### src/rtl/alu_pipe_pkg.sv
// Shared types and constants for the pipelined ALU output stage.
package alu_pipe_pkg;

  localparam int unsigned ALU_PIPE_DEPTH_MAX = 8;
  localparam int unsigned REG_ADDR_W         = 5;
  localparam int unsigned WORD_W             = 32;

  // Opcode field inst[31:28]; unlisted codes produce no register write
  typedef enum logic [3:0] {
    OP_NOP  = 4'd0,
    OP_ADD  = 4'd1,
    OP_SUB  = 4'd2,
    OP_AND  = 4'd3,
    OP_OR   = 4'd4,
    OP_XOR  = 4'd5,
    OP_SLL  = 4'd6,
    OP_SRL  = 4'd7,
    OP_SLT  = 4'd8,
    OP_ADDI = 4'd9,
    OP_LUI  = 4'd10
  } alu_op_e;

  // One pipeline stage record
  typedef struct packed {
    logic                  valid;
    logic                  enable;
    logic [REG_ADDR_W-1:0] addr;
    logic [WORD_W-1:0]     data;
    logic                  float;
  } stage_t;

endpackage

### src/rtl/alu.sv
// Combinational ALU: decodes the instruction word and computes the writeback record.
// Encoding: inst[31:28] opcode, inst[27] FP destination, inst[26:22] destination register.
module alu
  import alu_pipe_pkg::*;
(
  input  logic [WORD_W-1:0]     i_inst,
  input  logic [WORD_W-1:0]     i_rs,
  input  logic [WORD_W-1:0]     i_rt,
  input  logic [WORD_W-1:0]     i_imm,
  output logic                  o_enable_c,
  output logic [REG_ADDR_W-1:0] o_addr_c,
  output logic [WORD_W-1:0]     o_data_c,
  output logic                  o_float_c
);

  alu_op_e w_op;
  logic    w_unused_inst;

  assign w_op          = alu_op_e'(i_inst[31:28]);
  assign o_float_c     = i_inst[27];
  assign o_addr_c      = i_inst[26:22];
  assign w_unused_inst = ^i_inst[21:0];

  // Result and write-enable per opcode
  always_comb begin
    o_enable_c = 1'b1;
    o_data_c   = '0;
    case (w_op)
      OP_ADD:  o_data_c = i_rs + i_rt;
      OP_SUB:  o_data_c = i_rs - i_rt;
      OP_AND:  o_data_c = i_rs & i_rt;
      OP_OR:   o_data_c = i_rs | i_rt;
      OP_XOR:  o_data_c = i_rs ^ i_rt;
      OP_SLL:  o_data_c = i_rs << i_rt[4:0];
      OP_SRL:  o_data_c = i_rs >> i_rt[4:0];
      OP_SLT:  o_data_c = ($signed(i_rs) < $signed(i_rt)) ? WORD_W'(1) : WORD_W'(0);
      OP_ADDI: o_data_c = i_rs + i_imm;
      OP_LUI:  o_data_c = {i_imm[15:0], 16'h0000};
      default: o_enable_c = 1'b0;
    endcase
  end

endmodule

### src/rtl/alu_pipe_stage.sv
// One valid/ready register stage; an empty stage always advances so bubbles collapse.
module alu_pipe_stage
  import alu_pipe_pkg::*;
(
  input  logic   i_clk,
  input  logic   i_rst,
  input  logic   i_flush,
  input  stage_t i_up,
  input  logic   i_down_adv,
  output stage_t o_stage,
  output logic   o_adv_c
);

  stage_t r_stage;
  logic   w_adv;

  assign w_adv   = !r_stage.valid || i_down_adv;
  assign o_adv_c = w_adv;
  assign o_stage = r_stage;

  // Capture on transfer, go empty when advancing without one, otherwise hold
  always_ff @(posedge i_clk or posedge i_rst) begin
    if (i_rst) begin
      r_stage <= '0;
    end else if (i_flush) begin
      r_stage.valid <= 1'b0;
    end else if (w_adv) begin
      if (i_up.valid) begin
        r_stage <= i_up;
      end else begin
        r_stage.valid <= 1'b0;
      end
    end
  end

endmodule

### src/rtl/alu_pipe.sv
// Stallable DEPTH-stage ALU result pipeline with flush and in-flight result lookup.
// Optional macro ALU_PIPE_FWD_EN builds the lookup compare; otherwise fwd_hit/fwd_data are 0.
module alu_pipe
  import alu_pipe_pkg::*;
#(
  parameter int unsigned DEPTH = 2
) (
  input  logic                  clk,
  input  logic                  reset,
  input  logic                  in_valid,
  output logic                  in_ready,
  input  logic [WORD_W-1:0]     inst,
  input  logic [WORD_W-1:0]     rs,
  input  logic [WORD_W-1:0]     rt,
  input  logic [WORD_W-1:0]     imm,
  input  logic                  flush,
  output logic                  out_valid,
  input  logic                  out_ready,
  output logic                  enable,
  output logic [REG_ADDR_W-1:0] addr,
  output logic [WORD_W-1:0]     data,
  output logic                  float,
  output logic                  busy,
  input  logic [REG_ADDR_W-1:0] fwd_addr,
  input  logic                  fwd_float,
  output logic                  fwd_hit,
  output logic [WORD_W-1:0]     fwd_data
);

  if (DEPTH < 1 || DEPTH > ALU_PIPE_DEPTH_MAX) begin : g_bad_depth
    $error("alu_pipe: DEPTH out of range");
  end

  logic                  w_alu_enable;
  logic [REG_ADDR_W-1:0] w_alu_addr;
  logic [WORD_W-1:0]     w_alu_data;
  logic                  w_alu_float;
  stage_t                w_up  [DEPTH];
  stage_t                w_stg [DEPTH];
  logic                  w_adv [DEPTH+1];
  logic                  w_busy;
  logic                  w_fwd_hit;
  logic [WORD_W-1:0]     w_fwd_data;

  alu u_alu (
    .i_inst     (inst),
    .i_rs       (rs),
    .i_rt       (rt),
    .i_imm      (imm),
    .o_enable_c (w_alu_enable),
    .o_addr_c   (w_alu_addr),
    .o_data_c   (w_alu_data),
    .o_float_c  (w_alu_float)
  );

  assign w_up[0] = '{valid: in_valid, enable: w_alu_enable, addr: w_alu_addr,
                     data: w_alu_data, float: w_alu_float};
  assign w_adv[DEPTH] = out_ready;

  for (genvar g = 0; g < DEPTH; g++) begin : g_stage
    if (g > 0) begin : g_link
      assign w_up[g] = w_stg[g-1];
    end
    alu_pipe_stage u_stage (
      .i_clk      (clk),
      .i_rst      (reset),
      .i_flush    (flush),
      .i_up       (w_up[g]),
      .i_down_adv (w_adv[g+1]),
      .o_stage    (w_stg[g]),
      .o_adv_c    (w_adv[g])
    );
  end

  // Any stage holding a result
  always_comb begin
    w_busy = 1'b0;
    for (int i = 0; i < int'(DEPTH); i++) begin
      w_busy = w_busy | w_stg[i].valid;
    end
  end

`ifdef ALU_PIPE_FWD_EN
  logic w_lookup_ok;
  assign w_lookup_ok = fwd_float || (fwd_addr != '0);

  // Scan oldest to youngest so the youngest match overwrites
  always_comb begin
    w_fwd_hit  = 1'b0;
    w_fwd_data = '0;
    for (int i = int'(DEPTH) - 1; i >= 0; i--) begin
      if (w_lookup_ok && w_stg[i].valid && w_stg[i].enable &&
          (w_stg[i].float == fwd_float) && (w_stg[i].addr == fwd_addr)) begin
        w_fwd_hit  = 1'b1;
        w_fwd_data = w_stg[i].data;
      end
    end
  end
`else
  logic w_unused_fwd;
  assign w_unused_fwd = ^{fwd_addr, fwd_float};
  assign w_fwd_hit    = 1'b0;
  assign w_fwd_data   = '0;
`endif

  assign in_ready  = w_adv[0];
  assign out_valid = w_stg[DEPTH-1].valid;
  assign enable    = w_stg[DEPTH-1].enable;
  assign addr      = w_stg[DEPTH-1].addr;
  assign data      = w_stg[DEPTH-1].data;
  assign float     = w_stg[DEPTH-1].float;
  assign busy      = w_busy;
  assign fwd_hit   = w_fwd_hit;
  assign fwd_data  = w_fwd_data;

endmodule

### config.mk
export PLATFORM = ihp-sg13g2
export DESIGN_NAME = alu_pipe
export DESIGN_NICKNAME = d
export VERILOG_FILES = /design/src/rtl/alu_pipe_pkg.sv /design/src/rtl/alu.sv /design/src/rtl/alu_pipe_stage.sv /design/src/rtl/alu_pipe.sv
export SDC_FILE = /design/constraint.sdc
export NUM_CORES = 1
export LEC_CHECK = 0
export BUFFER_PORTS_ARGS = -buffer_cell sg13g2_buf_2
export CORE_MARGIN = 35
export CORE_UTILIZATION = 50
export CTS_CLUSTER_DIAMETER = 30
export DETAILED_ROUTE_END_ITERATION = 10
export GPL_TIMING_DRIVEN = 1
export PLACE_DENSITY_LB_ADDON = 0.08
export SLEW_MARGIN = 20
export SYNTH_ARGS = -nofsm -noshare
export SYNTH_HDL_FRONTEND = slang
export SYNTH_SLANG_ARGS = --single-unit
### constraint.sdc
create_clock -name clk -period 6.2 [get_ports clk]
set_input_delay 0.93 -clock clk [delete_from_list [all_inputs] [get_ports clk]]
set_output_delay 0.93 -clock clk [all_outputs]
set_load 0.02 [all_outputs]
### ihp-sg13g2_excerpts/config.mk
# Excerpt of ihp-sg13g2/config.mk
# The design's config.mk overrides what is set with ?=.
export DONT_USE_CELLS += \
sg13g2_lgcp_1 \
sg13g2_sighold \
sg13g2_slgcp_1 \
sg13g2_dfrbp_2
export CORE_MARGIN ?= 17.5
export PLACE_DENSITY ?= 0.65
export MIN_ROUTING_LAYER    ?= Metal2
export MAX_ROUTING_LAYER    ?= Metal5
### ihp-sg13g2_excerpts/tech.lef
# Excerpt of ihp-sg13g2/lef/sg13g2_tech.lef
LAYER Metal1
  TYPE ROUTING ;
  DIRECTION HORIZONTAL ;
  PITCH 0.42 ;
  WIDTH 0.16 ;
END Metal1
LAYER Metal2
  TYPE ROUTING ;
  DIRECTION VERTICAL ;
  PITCH 0.48 ;
  WIDTH 0.20 ;
END Metal2
LAYER Metal3
  TYPE ROUTING ;
  DIRECTION HORIZONTAL ;
  PITCH 0.42 ;
  WIDTH 0.20 ;
END Metal3
LAYER Metal4
  TYPE ROUTING ;
  DIRECTION VERTICAL ;
  PITCH 0.48 ;
  WIDTH 0.20 ;
END Metal4
LAYER Metal5
  TYPE ROUTING ;
  DIRECTION HORIZONTAL ;
  PITCH 0.42 ;
  WIDTH 0.20 ;
END Metal5
# Excerpt of ihp-sg13g2/lef/sg13g2_stdcell.lef
SITE CoreSite
  CLASS CORE ;
  SIZE 0.48 BY 3.78 ;
END CoreSite
### ihp-sg13g2_excerpts/setRC.tcl
# Excerpt of ihp-sg13g2/setRC.tcl
# kohm/um and pF/um, for estimates until the routed wires are extracted.
set_layer_rc -layer Metal2 -resistance 2.53519E-03 -capacitance 1.69121E-04
set_layer_rc -layer Metal3 -resistance 1.54329E-03 -capacitance 1.82832E-04
set_layer_rc -layer Metal4 -resistance 6.31424E-04 -capacitance 1.66454E-04
set_layer_rc -layer Metal5 -resistance 6.84051E-04 -capacitance 8.57431E-05
set_wire_rc -signal -resistance 2.07259E-03 -capacitance 1.73072E-04
set_wire_rc -clock -resistance 2.48603E-03 -capacitance 1.44812E-04
### ihp-sg13g2_excerpts/cells.lib
/* Parts of the Liberty data used for synthesis and timing (excerpt, values as in the source). It
   holds, for a selection of cell families, the type with the most total area after synthesis of the
   first run. Some cells of the worst setup path after synthesis of the first run are included.
   Delay tables are given for some arcs of that path. Other cells, attributes and tables are
   omitted. */
/* ihp-sg13g2/lib/sg13g2_stdcell_typ_1p20V_25C.lib */
library (sg13g2_stdcell_typ_1p20V_25C) {
  delay_model : table_lookup;
  capacitive_load_unit (1,pf);
  leakage_power_unit : "1pW";
  time_unit : "1ns";
  voltage_unit : "1V";
  input_threshold_pct_fall : 50;
  input_threshold_pct_rise : 50;
  nom_temperature : 25;
  nom_voltage : 1.2;
  output_threshold_pct_fall : 50;
  output_threshold_pct_rise : 50;
  slew_lower_threshold_pct_fall : 20;
  slew_lower_threshold_pct_rise : 20;
  slew_upper_threshold_pct_fall : 80;
  slew_upper_threshold_pct_rise : 80;
  operating_conditions (sg13g2_stdcell_typ_1p20V_25C) {
    process : 1;
    temperature : 25;
    voltage : 1.2;
  }
  lu_table_template (TIMING_DELAY_7x7ds1) {
    variable_1 : input_net_transition;
    variable_2 : total_output_net_capacitance;
  }
  cell (sg13g2_buf_1) {
    area : 7.2576;
    cell_leakage_power : 110.317;
    pin (X) {
      direction : "output";
      function : "A";
    }
    pin (A) {
      direction : "input";
      capacitance : 0.00226339;
    }
  }
  cell (sg13g2_buf_4) {
    area : 14.5152;
    pin (X) {
      direction : "output";
      function : "A";
      timing () {
        related_pin : "A";
        timing_sense : positive_unate;
        timing_type : combinational;
        cell_fall (TIMING_DELAY_7x7ds1) {
          index_1 ("0.0186, 0.0966, 0.174, 0.3294, 0.6408, 1.263, 2.5074");
          index_2 ("0.001, 0.0936, 0.156, 0.2592, 0.432, 0.72, 1.2");
          values ( \
            "0.0624446, 0.126646, 0.162059, 0.219971, 0.3164, 0.47678, 0.744084", \
            "0.0998451, 0.165055, 0.200625, 0.258456, 0.354944, 0.515315, 0.782426", \
            "0.124525, 0.191821, 0.227359, 0.285247, 0.381483, 0.541902, 0.809068", \
            "0.159644, 0.231784, 0.267445, 0.325087, 0.421314, 0.581694, 0.848629", \
            "0.206049, 0.287523, 0.324136, 0.381138, 0.476863, 0.636349, 0.903047", \
            "0.260422, 0.356317, 0.393672, 0.451581, 0.546171, 0.704788, 0.970741", \
            "0.316414, 0.433542, 0.476436, 0.536923, 0.632485, 0.792146, 1.05667" \
          );
        }
      }
    }
    pin (A) {
      direction : "input";
      capacitance : 0.00370215;
    }
  }
  cell (sg13g2_dfrbpq_1) {
    area : 48.9888;
    cell_leakage_power : 510.516;
    pin (Q) {
      direction : "output";
      function : "IQ";
    }
    pin (CLK) {
      direction : "input";
      capacitance : 0.00276968;
    }
    pin (D) {
      direction : "input";
      capacitance : 0.00141962;
    }
    pin (RESET_B) {
      direction : "input";
      capacitance : 0.00508666;
    }
    ff (IQ,IQN) {
      clear : "RESET_B'";
      clocked_on : "CLK";
      next_state : "D";
    }
  }
  cell (sg13g2_mux2_1) {
    area : 18.144;
    cell_leakage_power : 246.339;
    pin (X) {
      direction : "output";
      function : "(!S*A0)+(S*A1)";
    }
    pin (A0) {
      direction : "input";
      capacitance : 0.00278055;
    }
    pin (A1) {
      direction : "input";
      capacitance : 0.00288461;
    }
    pin (S) {
      direction : "input";
      capacitance : 0.00505031;
    }
  }
  cell (sg13g2_nand4_1) {
    area : 10.8864;
    pin (Y) {
      direction : "output";
      function : "!(A*B*C*D)";
      timing () {
        related_pin : "A";
        timing_sense : negative_unate;
        timing_type : combinational;
        cell_rise (TIMING_DELAY_7x7ds1) {
          index_1 ("0.0186, 0.0966, 0.174, 0.3294, 0.6408, 1.263, 2.5074");
          index_2 ("0.001, 0.0234, 0.039, 0.0648, 0.108, 0.18, 0.3");
          values ( \
            "0.0272544, 0.0907524, 0.133989, 0.205571, 0.324984, 0.524647, 0.856507", \
            "0.0525253, 0.133998, 0.17854, 0.250373, 0.369852, 0.569288, 0.901467", \
            "0.0650716, 0.168484, 0.217994, 0.292364, 0.412489, 0.611684, 0.943915", \
            "0.0814472, 0.222153, 0.284059, 0.370227, 0.497999, 0.699821, 1.03207", \
            "0.0997191, 0.299722, 0.383367, 0.49595, 0.649433, 0.870393, 1.21101", \
            "0.115788, 0.398111, 0.518628, 0.67223, 0.877459, 1.15124, 1.53689", \
            "0.120122, 0.51377, 0.687656, 0.911749, 1.19725, 1.56992, 2.06166" \
          );
        }
      }
    }
    pin (A) {
      direction : "input";
      capacitance : 0.00287103;
    }
    pin (B) {
      direction : "input";
      capacitance : 0.00301034;
    }
    pin (C) {
      direction : "input";
      capacitance : 0.00302907;
    }
    pin (D) {
      direction : "input";
      capacitance : 0.00299934;
    }
  }
  cell (sg13g2_o21ai_1) {
    area : 9.072;
    cell_leakage_power : 126.64;
    pin (Y) {
      direction : "output";
      function : "!((A1+A2)*B1)";
    }
    pin (A1) {
      direction : "input";
      capacitance : 0.00337155;
    }
    pin (A2) {
      direction : "input";
      capacitance : 0.0033406;
    }
    pin (B1) {
      direction : "input";
      capacitance : 0.00320963;
    }
  }
}
; ---- The excerpt's cells in the synthesized netlist of the first run
[synth_cell_usage]
columns = cell, count, total_area_um2
row1 = dfrbpq_1, 80, 3919.1
row2 = mux2_1, 136, 2467.6
row3 = buf_1, 241, 1749.1
row4 = o21ai_1, 174, 1578.5
row5 = buf_4, 15, 217.7
row6 = nand4_1, 20, 217.7
row7 = other types (31), 1161, 11125.7
row8 = total, 1827, 21275.5

; ---- Slew, load and delay along the worst setup path after synthesis of the first run
; Ideal clock, no wire load.
[synth_launch]
kind = input to register
port_arrival_ns = 0.9300
[synth_path_arcs]
columns = cell, arc, edges, input_slew_ns, fanout, load_pF, cell_delay_ns
row1 = buf_8, A to X, rise to rise, 0.0000, 5, 0.0134, 0.0517
row2 = nand2_1, B to Y, rise to fall, 0.0194, 1, 0.0084, 0.0662
row3 = buf_8, A to X, fall to fall, 0.0592, 10, 0.0346, 0.0943
row4 = nor2_1, B to Y, fall to rise, 0.0297, 1, 0.0039, 0.0558
row5 = buf_4, A to X, rise to rise, 0.0537, 7, 0.0323, 0.1154
row6 = mux2_1, S to X, rise to fall, 0.0500, 1, 0.0026, 0.1567
row7 = buf_2, A to X, fall to fall, 0.0360, 4, 0.0141, 0.0868
row8 = a221oi_1, A2 to Y, fall to rise, 0.0352, 1, 0.0031, 0.1437
row9 = a221oi_1, B2 to Y, rise to fall, 0.1100, 1, 0.0036, 0.0954
row10 = buf_4, A to X, fall to fall, 0.0884, 5, 0.0169, 0.1071
row11 = a221oi_1, B2 to Y, fall to rise, 0.0302, 1, 0.0039, 0.1371
row12 = buf_4, A to X, rise to rise, 0.1182, 7, 0.0196, 0.1363
row13 = o21ai_1, A1 to Y, rise to fall, 0.0408, 1, 0.0036, 0.0651
row14 = buf_4, A to X, fall to fall, 0.0433, 4, 0.0115, 0.0816
row15 = a21o_1, A2 to X, fall to fall, 0.0249, 1, 0.0036, 0.1104
row16 = buf_4, A to X, fall to fall, 0.0292, 5, 0.0142, 0.0767
row17 = nand4_1, A to Y, fall to rise, 0.0264, 1, 0.0031, 0.0360
row18 = nand4_1, D to Y, rise to fall, 0.0396, 1, 0.0036, 0.1102
row19 = buf_4, A to X, fall to fall, 0.0801, 4, 0.0179, 0.1038
row20 = nor4_2, A to Y, fall to rise, 0.0306, 5, 0.0148, 0.1979
row21 = nor4_1, A to Y, rise to fall, 0.1873, 1, 0.0058, 0.1066
row22 = nor4_2, A to Y, fall to rise, 0.0706, 2, 0.0088, 0.1750
row23 = nand2_2, A to Y, rise to fall, 0.1389, 3, 0.0135, 0.0918
row24 = xnor2_1, A to Y, fall to fall, 0.0711, 1, 0.0027, 0.1026
row25 = a21o_1, A1 to X, fall to fall, 0.0415, 1, 0.0014, 0.1020
[synth_capture]
arrival_time_ns = 3.5361
required_time_ns = 6.0810
path_slack_ns = 2.5449

==> impl_metrics.py, run 1 <==
metrics = {
    "yosys": {
        "ys_top_cells_by_area": "dfrbpq_1 18%, mux2_1 12%, buf_1 8.2%",
        "postSynthAreaPerCell_um2": 11.6,
        "muxShareOfSynthArea_pct": 12.1,
        "synth_comb_area_leader": "simple AND/OR/NAND/NOR gates",
        "ys.flop_type": "dfrbpq_1",
        "synth_simple_gate_area_share_pct": 26.6,
        "syn_inst": 1827,
        "synth.largest_area_cell": "dfrbpq_1",
        "syn_area_um2": 21300,
        "synth.distinct_cells": 37,
        "synth.ff_latch_count": 80,
        "yosys_warnings": 1,
        "netlist.area_leader.share_pct": 18.4,
        "yosys.area_share.xor_xnor_pct": 6.55,
        "yosysSeqAreaShare_pct": 18.4,
        "synth_compound_area_share_pct": 23.6,
    },
    "pwr": {
        "total_power_mw": 2.10,
        "p_leak_nw": 1260,
        "vdd_ir_drop_max_v": 0.00185,
        "p_per_area_nw_per_um2": 92.9,
    },
    "hold_path": {
        "hold_path_class": "register to register",
    },
    "grt": {
        "track_usage_pct": 10.2,
        "grt_pass1_wl_um": 90400,
        "grt_max_degree": 17,
        "antenna_found_initial": 0,
        "overflow": 0,
        "grt_pass1_vias": 12598,
    },
    "floorplan": {
        "fp.dieH_um": 276,
        "core_um2": 41300,
        "start_util_pct": 51.6,
        "die_w_um": 276,
        "tap_cells": 0,
        "ios": 214,
        "die_area_um2": 76300,
        "rows": 53,
    },
    "detailed_routing": {
        "drtIter0Drc": 951,
        "vias": 12784,
        "wirelength_um": 61400,
        "drc_errors": 0,
        "dr.pass1.iters": 6,
        "routedWlPerCell_um": 32.0,
        "ant_nets": 0,
        "viasPerCell": 6.66,
    },
    "sta": {
        "rsz0062_at_grt": "false",
        "skew_ns": 0.0149,
        "relSlewSlack_pct": 74.1,
        "fin_setup_tns_ns": 0,
        "whs_ns": 0.282,
        "achievable-frequency_mhz": 216,
        "timing.final.crit_share_pct": 74.6,
        "maxSlewViolCount": 0,
        "hold_violations": 0,
        "drv_fanout": 1,
        "tightest_slew_ns": 0.650,
        "period_minus_slack_ns": 4.63,
        "layout_setup_ws_ns": 1.57,
        "setup_violations": 0,
    },
    "final_layout": {
        "diodes": 0,
        "drive_gt1_share_pct": 9.32,
        "fin_area_um2": 22600,
        "final_common_cell": "nor2_1",
        "fin_util_pct": 54.7,
        "num-fill-cells": 2537,
        "fin_nets": 2061,
        "syn_to_final_growth_pct": 6.15,
        "stdcell_count": 1920,
        "most-common-layout-cells": "190 x nor2_1, 174 x o21ai_1, 169 x a21oi_1",
        "largest_reg_flops": 80,
    },
    "placed_design": {
        "postPlaceCellArea_um2": 21800,
        "dp_cells": 1903,
        "globalplace.congestion": 0.605,
        "hpwl_um": 53100,
        "io_buffers": 152,
        "place_ws_ns": 1.41,
    },
    "clocking": {
        "clockRootBuffer": "buf_8",
        "clk_latency_ns": 0.31,
        "cts_buffer_depth": 2,
        "numCtsBuffers": 17,
        "cts_sinks": 80,
        "tritoncts": "built",
        "holdBufCountCts": 0,
        "ctsResizeCount": 0,
        "htree_num_levels": 4,
        "clk_pin_slew_worst_paths_ns": 0.03,
        "cts_setup_buffers": 0,
    },
    "critical_path": {
        "slowest_delay_ns": 0.45,
        "critPathCaptureType": "register",
        "critPathLaunchType": "input pin",
        "critPathTopFamily": "simple AND/OR/NAND/NOR gates",
        "cp.required_ns": 6.37,
        "critPathBufInv": 3,
        "crit_path_max_fanout": 8,
        "cpMostUsedCell": "nand4_1",
        "path_class": "input pin to register",
        "cp.arrival_ns": 4.80,
        "cp_cell_sequence": "buf_2, nand2_1, nor2_1, buf_1, buf_1, mux2_1, xnor2_1, nor4_1, a221oi_1, or4_1, nand4_1, nand4_1, nand4_1, nor4_2, nor4_1, nor4_2, nand2_2, xnor2_1, a21o_1",
        "r2r_setup_slack_ns": 4.46,
        "crit_path_top_delay_cell": "a221oi_1",
    },
    "run_status": {
        "status": "complete, but fails checks",
        "violations": "max-fanout violations",
    },
    "job": {
        "drv_cap": 0,
    },
}
-- synth_stat cells, drive strengths merged, types with 5 or more instances --
library cell and n:
a21o 38, dfrbpq 80, a221oi 59, nand2b 48
nand4 20, or4 5, nor3 36, nand3b 7
nor2 191, and3 11, a21oi 170, nor4 17
or3 6, inv 77, mux2 136, a22oi 52
nor2b 26, and2 29, or2 28, o21ai 174
buf 276, xnor2 73, xor2 23, nand2 165
nand3 74
-- layer usage --
metal	GRT usage [%]	up-vias	wire length, um
Metal1	-	6436	-
Metal2	23.4	5903	28900
Metal3	18.0	435	29700
Metal4	0	10	2700
Metal5	0	-	123
-- final cells by class --
cell class,instances,area (um^2),share of cell area [%]
Inverter,77,419,1.86
Sequential cell,80,3920,17.4
Timing Repair Buffer,320,2600,11.5
Clock buffer,17,749,3.32
Multi-Input combinational cell,1393,14700,64.9
Tie cell,33,240,1.06
-- kinds of logic after synthesis --
family          Yosys count
compound gates          493
xor+xnor                 96
buf+inv                 353
flops                    80
mux                     139
other cells               1
simple gates            665
-- final timing paths --
kind	from	to	cells past startpoint
max reg2reg	g_stage[1].u_stage.o_stage[39]$_DFFE_PP0P_	g_stage[0].u_stage.o_stage[17]$_DFFE_PP0P_	11
max	inst[31]	g_stage[0].u_stage.o_stage[30]$_DFFE_PP0P_	19
max in group asynchronous	reset	g_stage[0].u_stage.o_stage[3]$_DFFE_PP0P_	6
min in group asynchronous	reset	g_stage[1].u_stage.o_stage[39]$_DFFE_PP0P_	2
min reg2reg	g_stage[1].u_stage.o_stage[27]$_DFFE_PP0P_	g_stage[1].u_stage.o_stage[27]$_DFFE_PP0P_	2
min	g_stage[1].u_stage.o_stage[27]$_DFFE_PP0P_	g_stage[1].u_stage.o_stage[27]$_DFFE_PP0P_	2
-- report_power, final --
part           switching [mW]  internal [mW]  total (mW)
clock                   0.171          0.386       0.559
sequential             0.0279          0.825       0.853
combinational           0.416          0.271       0.687
total                   0.616           1.48        2.10
-- worst min-delay path, cell delays in order, from the launching register on --
cell and delay, ns:
dfrbpq_1 0.17, nand2_1 0.04, o21ai_1 0.04
No activity file was read; power rests on OpenSTA's default activity.
==> inputs of run 2 (changes only) <==
Clock period 6.2 ns to 4.4 ns, I/O delays scaled along.
==> run 2 against run 1 <==
Compared with the run above: the run still ends with max-fanout violations unresolved; cell area grew 0.22%; sequential cell count is the same; setup slack lost 1.2 ns; global-route usage is essentially flat; register-to-register slack lost 1.8 ns; via count grew 1.7%; critical path depth is the same; count of clock-buffer cells in the layout is the same; sequential power grew 41%; core utilization grew 0.12 points; clock skew grew 0.0013 ns; first-iteration DRC count shrank 17%.
==> impl_metrics.py, run 2 (synthesis results as in run 1) <==
metrics = {
    "floorplan": {
        "die_area_um2": 76300,
        "core_um2": 41300,
        "fp.dieH_um": 276,
        "ios": 214,
        "start_util_pct": 51.6,
        "die_w_um": 276,
        "tap_cells": 0,
        "rows": 53,
    },
    "grt": {
        "grt_pass1_wl_um": 90300,
        "track_usage_pct": 10.3,
        "antenna_found_initial": 0,
        "grt_max_degree": 17,
        "overflow": 0,
        "grt_pass1_vias": 12517,
    },
    "critical_path": {
        "cp.arrival_ns": 4.17,
        "critPathCaptureType": "register",
        "path_class": "input pin to register",
        "crit_path_max_fanout": 8,
        "cp.required_ns": 4.57,
        "critPathLaunchType": "input pin",
    },
    "final_layout": {
        "num-fill-cells": 2512,
        "largest_reg_flops": 80,
        "drive_gt1_share_pct": 9.45,
        "syn_to_final_growth_pct": 6.38,
        "fin_nets": 2067,
        "diodes": 0,
        "final_common_cell": "nor2_1",
        "stdcell_count": 1926,
        "most-common-layout-cells": "190 x nor2_1, 174 x o21ai_1, 171 x buf_1",
    },
    "clocking": {
        "tritoncts": "built",
        "cts_buffer_depth": 2,
        "cts_sinks": 80,
        "clk_latency_ns": 0.30,
        "numCtsBuffers": 17,
        "clk_pin_slew_worst_paths_ns": 0.03,
        "htree_num_levels": 4,
        "clockRootBuffer": "buf_8",
        "ctsResizeCount": 0,
    },
    "placed_design": {
        "io_buffers": 152,
        "globalplace.congestion": 0.624,
        "place_ws_ns": 0.00328,
        "hpwl_um": 53300,
        "dp_cells": 1906,
    },
    "job": {
        "drv_cap": 0,
    },
    "pwr": {
        "vdd_ir_drop_max_v": 0.00179,
        "total_power_mw": 2.96,
        "p_per_area_nw_per_um2": 131,
        "p_leak_nw": 1260,
    },
    "sta": {
        "rsz0062_at_grt": "false",
        "achievable-frequency_mhz": 250,
        "skew_ns": 0.0162,
        "period_minus_slack_ns": 4.00,
        "setup_violations": 0,
        "layout_setup_ws_ns": 0.404,
        "drv_fanout": 1,
        "fin_setup_tns_ns": 0,
        "hold_violations": 0,
        "maxSlewViolCount": 0,
        "tightest_slew_ns": 0.623,
        "relSlewSlack_pct": 75.1,
        "timing.final.crit_share_pct": 90.8,
    },
    "hold_path": {
        "hold_path_class": "register to register",
    },
    "detailed_routing": {
        "dr.pass1.iters": 6,
        "viasPerCell": 6.75,
        "wirelength_um": 62200,
        "ant_nets": 0,
        "routedWlPerCell_um": 32.3,
        "drc_errors": 0,
        "drtIter0Drc": 791,
        "vias": 13007,
    },
    "run_status": {
        "violations": "max-fanout violations",
        "status": "complete, but fails checks",
    },
}
-- run 2: cell types whose count changed in the layout (fill, tap and decap cells not counted) --
cell   delta
buf_1     +3
buf_2     +3
-- run 2: cell type report --
type | instances | area (um^2) | area share, %
sequential | 80 | 3920 | 17.3
inverter | 77 | 419 | 1.85
multi-input combinational | 1393 | 14700 | 64.8
tie | 33 | 240 | 1.06
timing repair buffer | 326 | 2650 | 11.7
clock buffer | 17 | 749 | 3.31
-- run 2: layer usage --
metal	wire length, um	GRT usage (%)	share of wire (%)
Metal4	3130	0.116	5.0
Metal5	140	0.0179	0.23
Metal2	28900	23.5	46
Metal3	30100	17.9	48
-- run 2: final timing paths --
check | start | endpoint | slack (ns) | cells after the start
worst max-delay path | inst[30] | g_stage[0].u_stage.o_stage[30]$_DFFE_PP0P_ | 0.40 | 19
worst min-delay path | g_stage[1].u_stage.o_stage[27]$_DFFE_PP0P_ | g_stage[1].u_stage.o_stage[27]$_DFFE_PP0P_ | 0.28 | 2
worst max register to register | g_stage[1].u_stage.o_stage[39]$_DFFE_PP0P_ | g_stage[0].u_stage.o_stage[17]$_DFFE_PP0P_ | 2.62 | 11
worst min register to register | g_stage[1].u_stage.o_stage[27]$_DFFE_PP0P_ | g_stage[1].u_stage.o_stage[27]$_DFFE_PP0P_ | 0.28 | 2
max in group asynchronous | reset | g_stage[1].u_stage.o_stage[2]$_DFFE_PP0P_ | 2.87 | 5
min in group asynchronous | reset | g_stage[1].u_stage.o_stage[39]$_DFFE_PP0P_ | 0.74 | 2
-- run 2: timing repair --
action                     4_1_cts  5_1_grt
setup buffers                    0        3
hold buffers                     0        0
setup endpoints to repair        0        1
-- run 2: per-stage QoR --
step / hold slack, ns / instance area (um^2) / util (%)
after global placement: 0.271 / 21900 / 53.0
after global routing: 0.293 / 22600 / 54.9
final: 0.279 / 22600 / 54.9
after detailed placement: 0.275 / 21900 / 53.0
after floorplan: 0.271 / 21500 / -
after CTS: 0.276 / 22600 / 54.8
-- run 2: power breakdown --
group / switching (mW) / internal [mW]
clock network: 0.246 / 0.544
registers: 0.0392 / 1.16
logic: 0.587 / 0.384
-- run 2: critical path, cell delays in order --
cell and delay, ns:
buf_2 0.10, or2_1 0.18, nor2_1 0.32, buf_1 0.25
buf_2 0.17, mux2_1 0.22, or4_1 0.27, and2_1 0.11
nand4_1 0.08, or4_1 0.10, nand4_1 0.27, nand4_1 0.13
nand4_1 0.34, nor4_2 0.31, nor4_1 0.13, nor4_2 0.19
nand2_2 0.11, xnor2_1 0.11, a21o_1 0.11
==> inputs of run 3 (changes only) <==
Settings changed: GPL_TIMING_DRIVEN 1 to 0.
==> run 3 against run 2 <==
Compared with the run above: the flow still finishes with violations (max-fanout violations); setup slack worse by 0.14 ns; wire length increased by 22%; cell count increased by 8.9%; die area unchanged; sequential cell count stayed put; critical path depth rose by 8; global-route usage is 2.4 points higher; via count is 12% higher; hold slack better by 0.0028 ns; non-clock buffer count rose by 172; combinational power rose by 9%.
==> impl_metrics.py, run 3 (synthesis results as in run 1) <==
metrics = {
    "run_status": {
        "status": "complete, but fails checks",
        "violations": "max-fanout violations",
    },
    "placed_design": {
        "globalplace.congestion": 0.706,
        "postPlaceCellArea_um2": 23300,
        "io_buffers": 87,
        "hpwl_um": 65100,
        "dp_cells": 2081,
    },
    "pwr": {
        "vdd_ir_drop_max_v": 0.00367,
        "p_leak_nw": 1170,
        "p_per_area_nw_per_um2": 128,
    },
    "final_layout": {
        "fin_nets": 2239,
        "fin_area_um2": 24000,
        "fin_util_pct": 58.2,
        "syn_to_final_growth_pct": 12.9,
        "drive_gt1_share_pct": 7.15,
        "stdcell_count": 2098,
        "num-fill-cells": 2507,
        "largest_reg_flops": 80,
        "most-common-layout-cells": "375 x buf_1, 190 x nor2_1, 174 x o21ai_1",
        "regArea_um2": 3920,
        "diodes": 0,
        "final_common_cell": "buf_1",
        "multiInputGateArea_um2": 14700,
    },
    "sta": {
        "relSlewSlack_pct": 82.8,
        "achievable-frequency_mhz": 242,
        "hold_violations": 0,
        "timing.final.crit_share_pct": 94.0,
        "drv_fanout": 1,
        "setup_violations": 0,
        "period_minus_slack_ns": 4.14,
        "whs_ns": 0.282,
        "skew_ns": 0.0126,
        "rsz0062_at_grt": "false",
        "maxSlewViolCount": 0,
        "tightest_slew_ns": 0.432,
    },
    "clocking": {
        "clk_pin_slew_worst_paths_ns": 0.03,
        "cts_sinks": 80,
        "htree_num_levels": 4,
        "clockRootBuffer": "buf_8",
        "clk_latency_ns": 0.30,
        "numCtsBuffers": 17,
        "tritoncts": "built",
        "cts_buffer_depth": 2,
        "holdBufCountCts": 0,
    },
    "critical_path": {
        "r2r-start": "g_stage[1].u_stage.o_stage[39]$_DFFE_PP0P_",
        "critPathCaptureType": "register",
        "path_class": "input pin to register",
        "rr_worst_depth": 10,
        "cp.arrival_ns": 4.31,
        "crit_path_max_fanout": 8,
        "cp.required_ns": 4.57,
        "crit_path_start": "inst[28]",
        "critPathLaunchType": "input pin",
    },
    "grt": {
        "grt_pass1_wl_um": 108000,
        "grt_pass1_vias": 13788,
        "overflow": 0,
        "grt_max_degree": 17,
        "antenna_found_initial": 0,
        "track_usage_pct": 12.6,
    },
    "detailed_routing": {
        "dr.pass1.iters": 5,
        "viasPerCell": 6.96,
        "ant_nets": 0,
        "drc_errors": 0,
        "vias": 14594,
        "routedWlPerCell_um": 36.1,
        "drtIter0Drc": 1402,
        "wirelength_um": 75800,
    },
    "hold_path": {
        "hold_path_depth": 2,
        "min-delay-start": "g_stage[1].u_stage.o_stage[13]$_DFFE_PP0P_",
        "hold_path_class": "register to register",
    },
    "floorplan": {
        "start_util_pct": 51.6,
        "ios": 214,
        "rows": 53,
        "core_um2": 41300,
        "die_area_um2": 76300,
        "tap_cells": 0,
        "fp.dieH_um": 276,
        "die_w_um": 276,
    },
    "job": {
        "drv_cap": 0,
    },
}
run 3: cell types whose count changed in the layout (fill, tap and decap cells not counted), sizes merged:
cell and change:
buf +172
run 3: per-layer routing:
metal   global-route usage (%)  wire length, um  part of all wire [%]  vias to the layer above
Metal1                       -                -                     -                     6805
Metal5                  0.0851              473                  0.62                        -
Metal3                    21.1            34500                    46                      999
Metal2                    28.6            32000                    42                     6742
Metal4                    1.57             8830                    12                       48
run 3: critical path, stage by stage:
cell and delay [ns]:
buf_16 0.05, buf_1 0.16, nand2_1 0.11, buf_8 0.10, buf_1 0.19, nor2_1 0.10, buf_4 0.15, buf_4 0.13
buf_2 0.18, mux2_1 0.23, o21ai_1 0.11, nor4_1 0.09, a221oi_1 0.26, buf_4 0.19, o21ai_1 0.08, buf_4 0.09
a21o_1 0.12, buf_4 0.08, nand4_1 0.04, nand4_1 0.14, buf_4 0.12, nor4_2 0.24, nor4_1 0.13, nor4_2 0.21
nand2_2 0.12, mux2_1 0.16, a22oi_1 0.07
run 3: final timing paths:
path                       slack (ns)                                          to
max in group asynchronous        2.65   g_stage[0].u_stage.o_stage[0]$_DFFE_PP0P_
min reg2reg                      0.28  g_stage[1].u_stage.o_stage[13]$_DFFE_PP0P_
max reg2reg                      2.06  g_stage[0].u_stage.o_stage[38]$_DFFE_PP0P_
min                              0.28  g_stage[1].u_stage.o_stage[13]$_DFFE_PP0P_
min in group asynchronous        0.80   g_stage[0].u_stage.o_stage[3]$_DFFE_PP0P_
max                              0.26  g_stage[0].u_stage.o_stage[31]$_DFFE_PP0P_
run 3: through the flow:
step / TNS, ns / setup WS [ns] / power [mW]
2_1_floorplan: 0 / 1.01 / 1.90
3_3_place_gp: 0 / 0.538 / 2.19
3_5_place_dp: -0.204 / -0.0906 / 2.24
4_1_cts: 0 / 0.222 / 3.05
5_1_grt: 0 / 0.0480 / 3.19
6_report: 0 / 0.264 / 3.07
run 3: what timing repair did:
item | 4_1_cts | 5_1_grt
setup buffers | 0 | 0
setup endpoints to repair | 0 | 3
gates resized for setup | 0 | 1
hold endpoints to repair | 0 | 0
run 3: power by group:
group	internal (mW)	switching, mW
Clock	0.544	0.261
Sequential	1.16	0.0384
Combinational	0.416	0.644
run 3: final cells by class:
class	count	area share, %
multi-input cells	1393	61.0
flip-flops and latches	80	16.3
plain buffers	276	9.45
repair buffers	222	7.37
clock buffers	17	3.12
inverters	77	1.74
tie cells	33	0.997
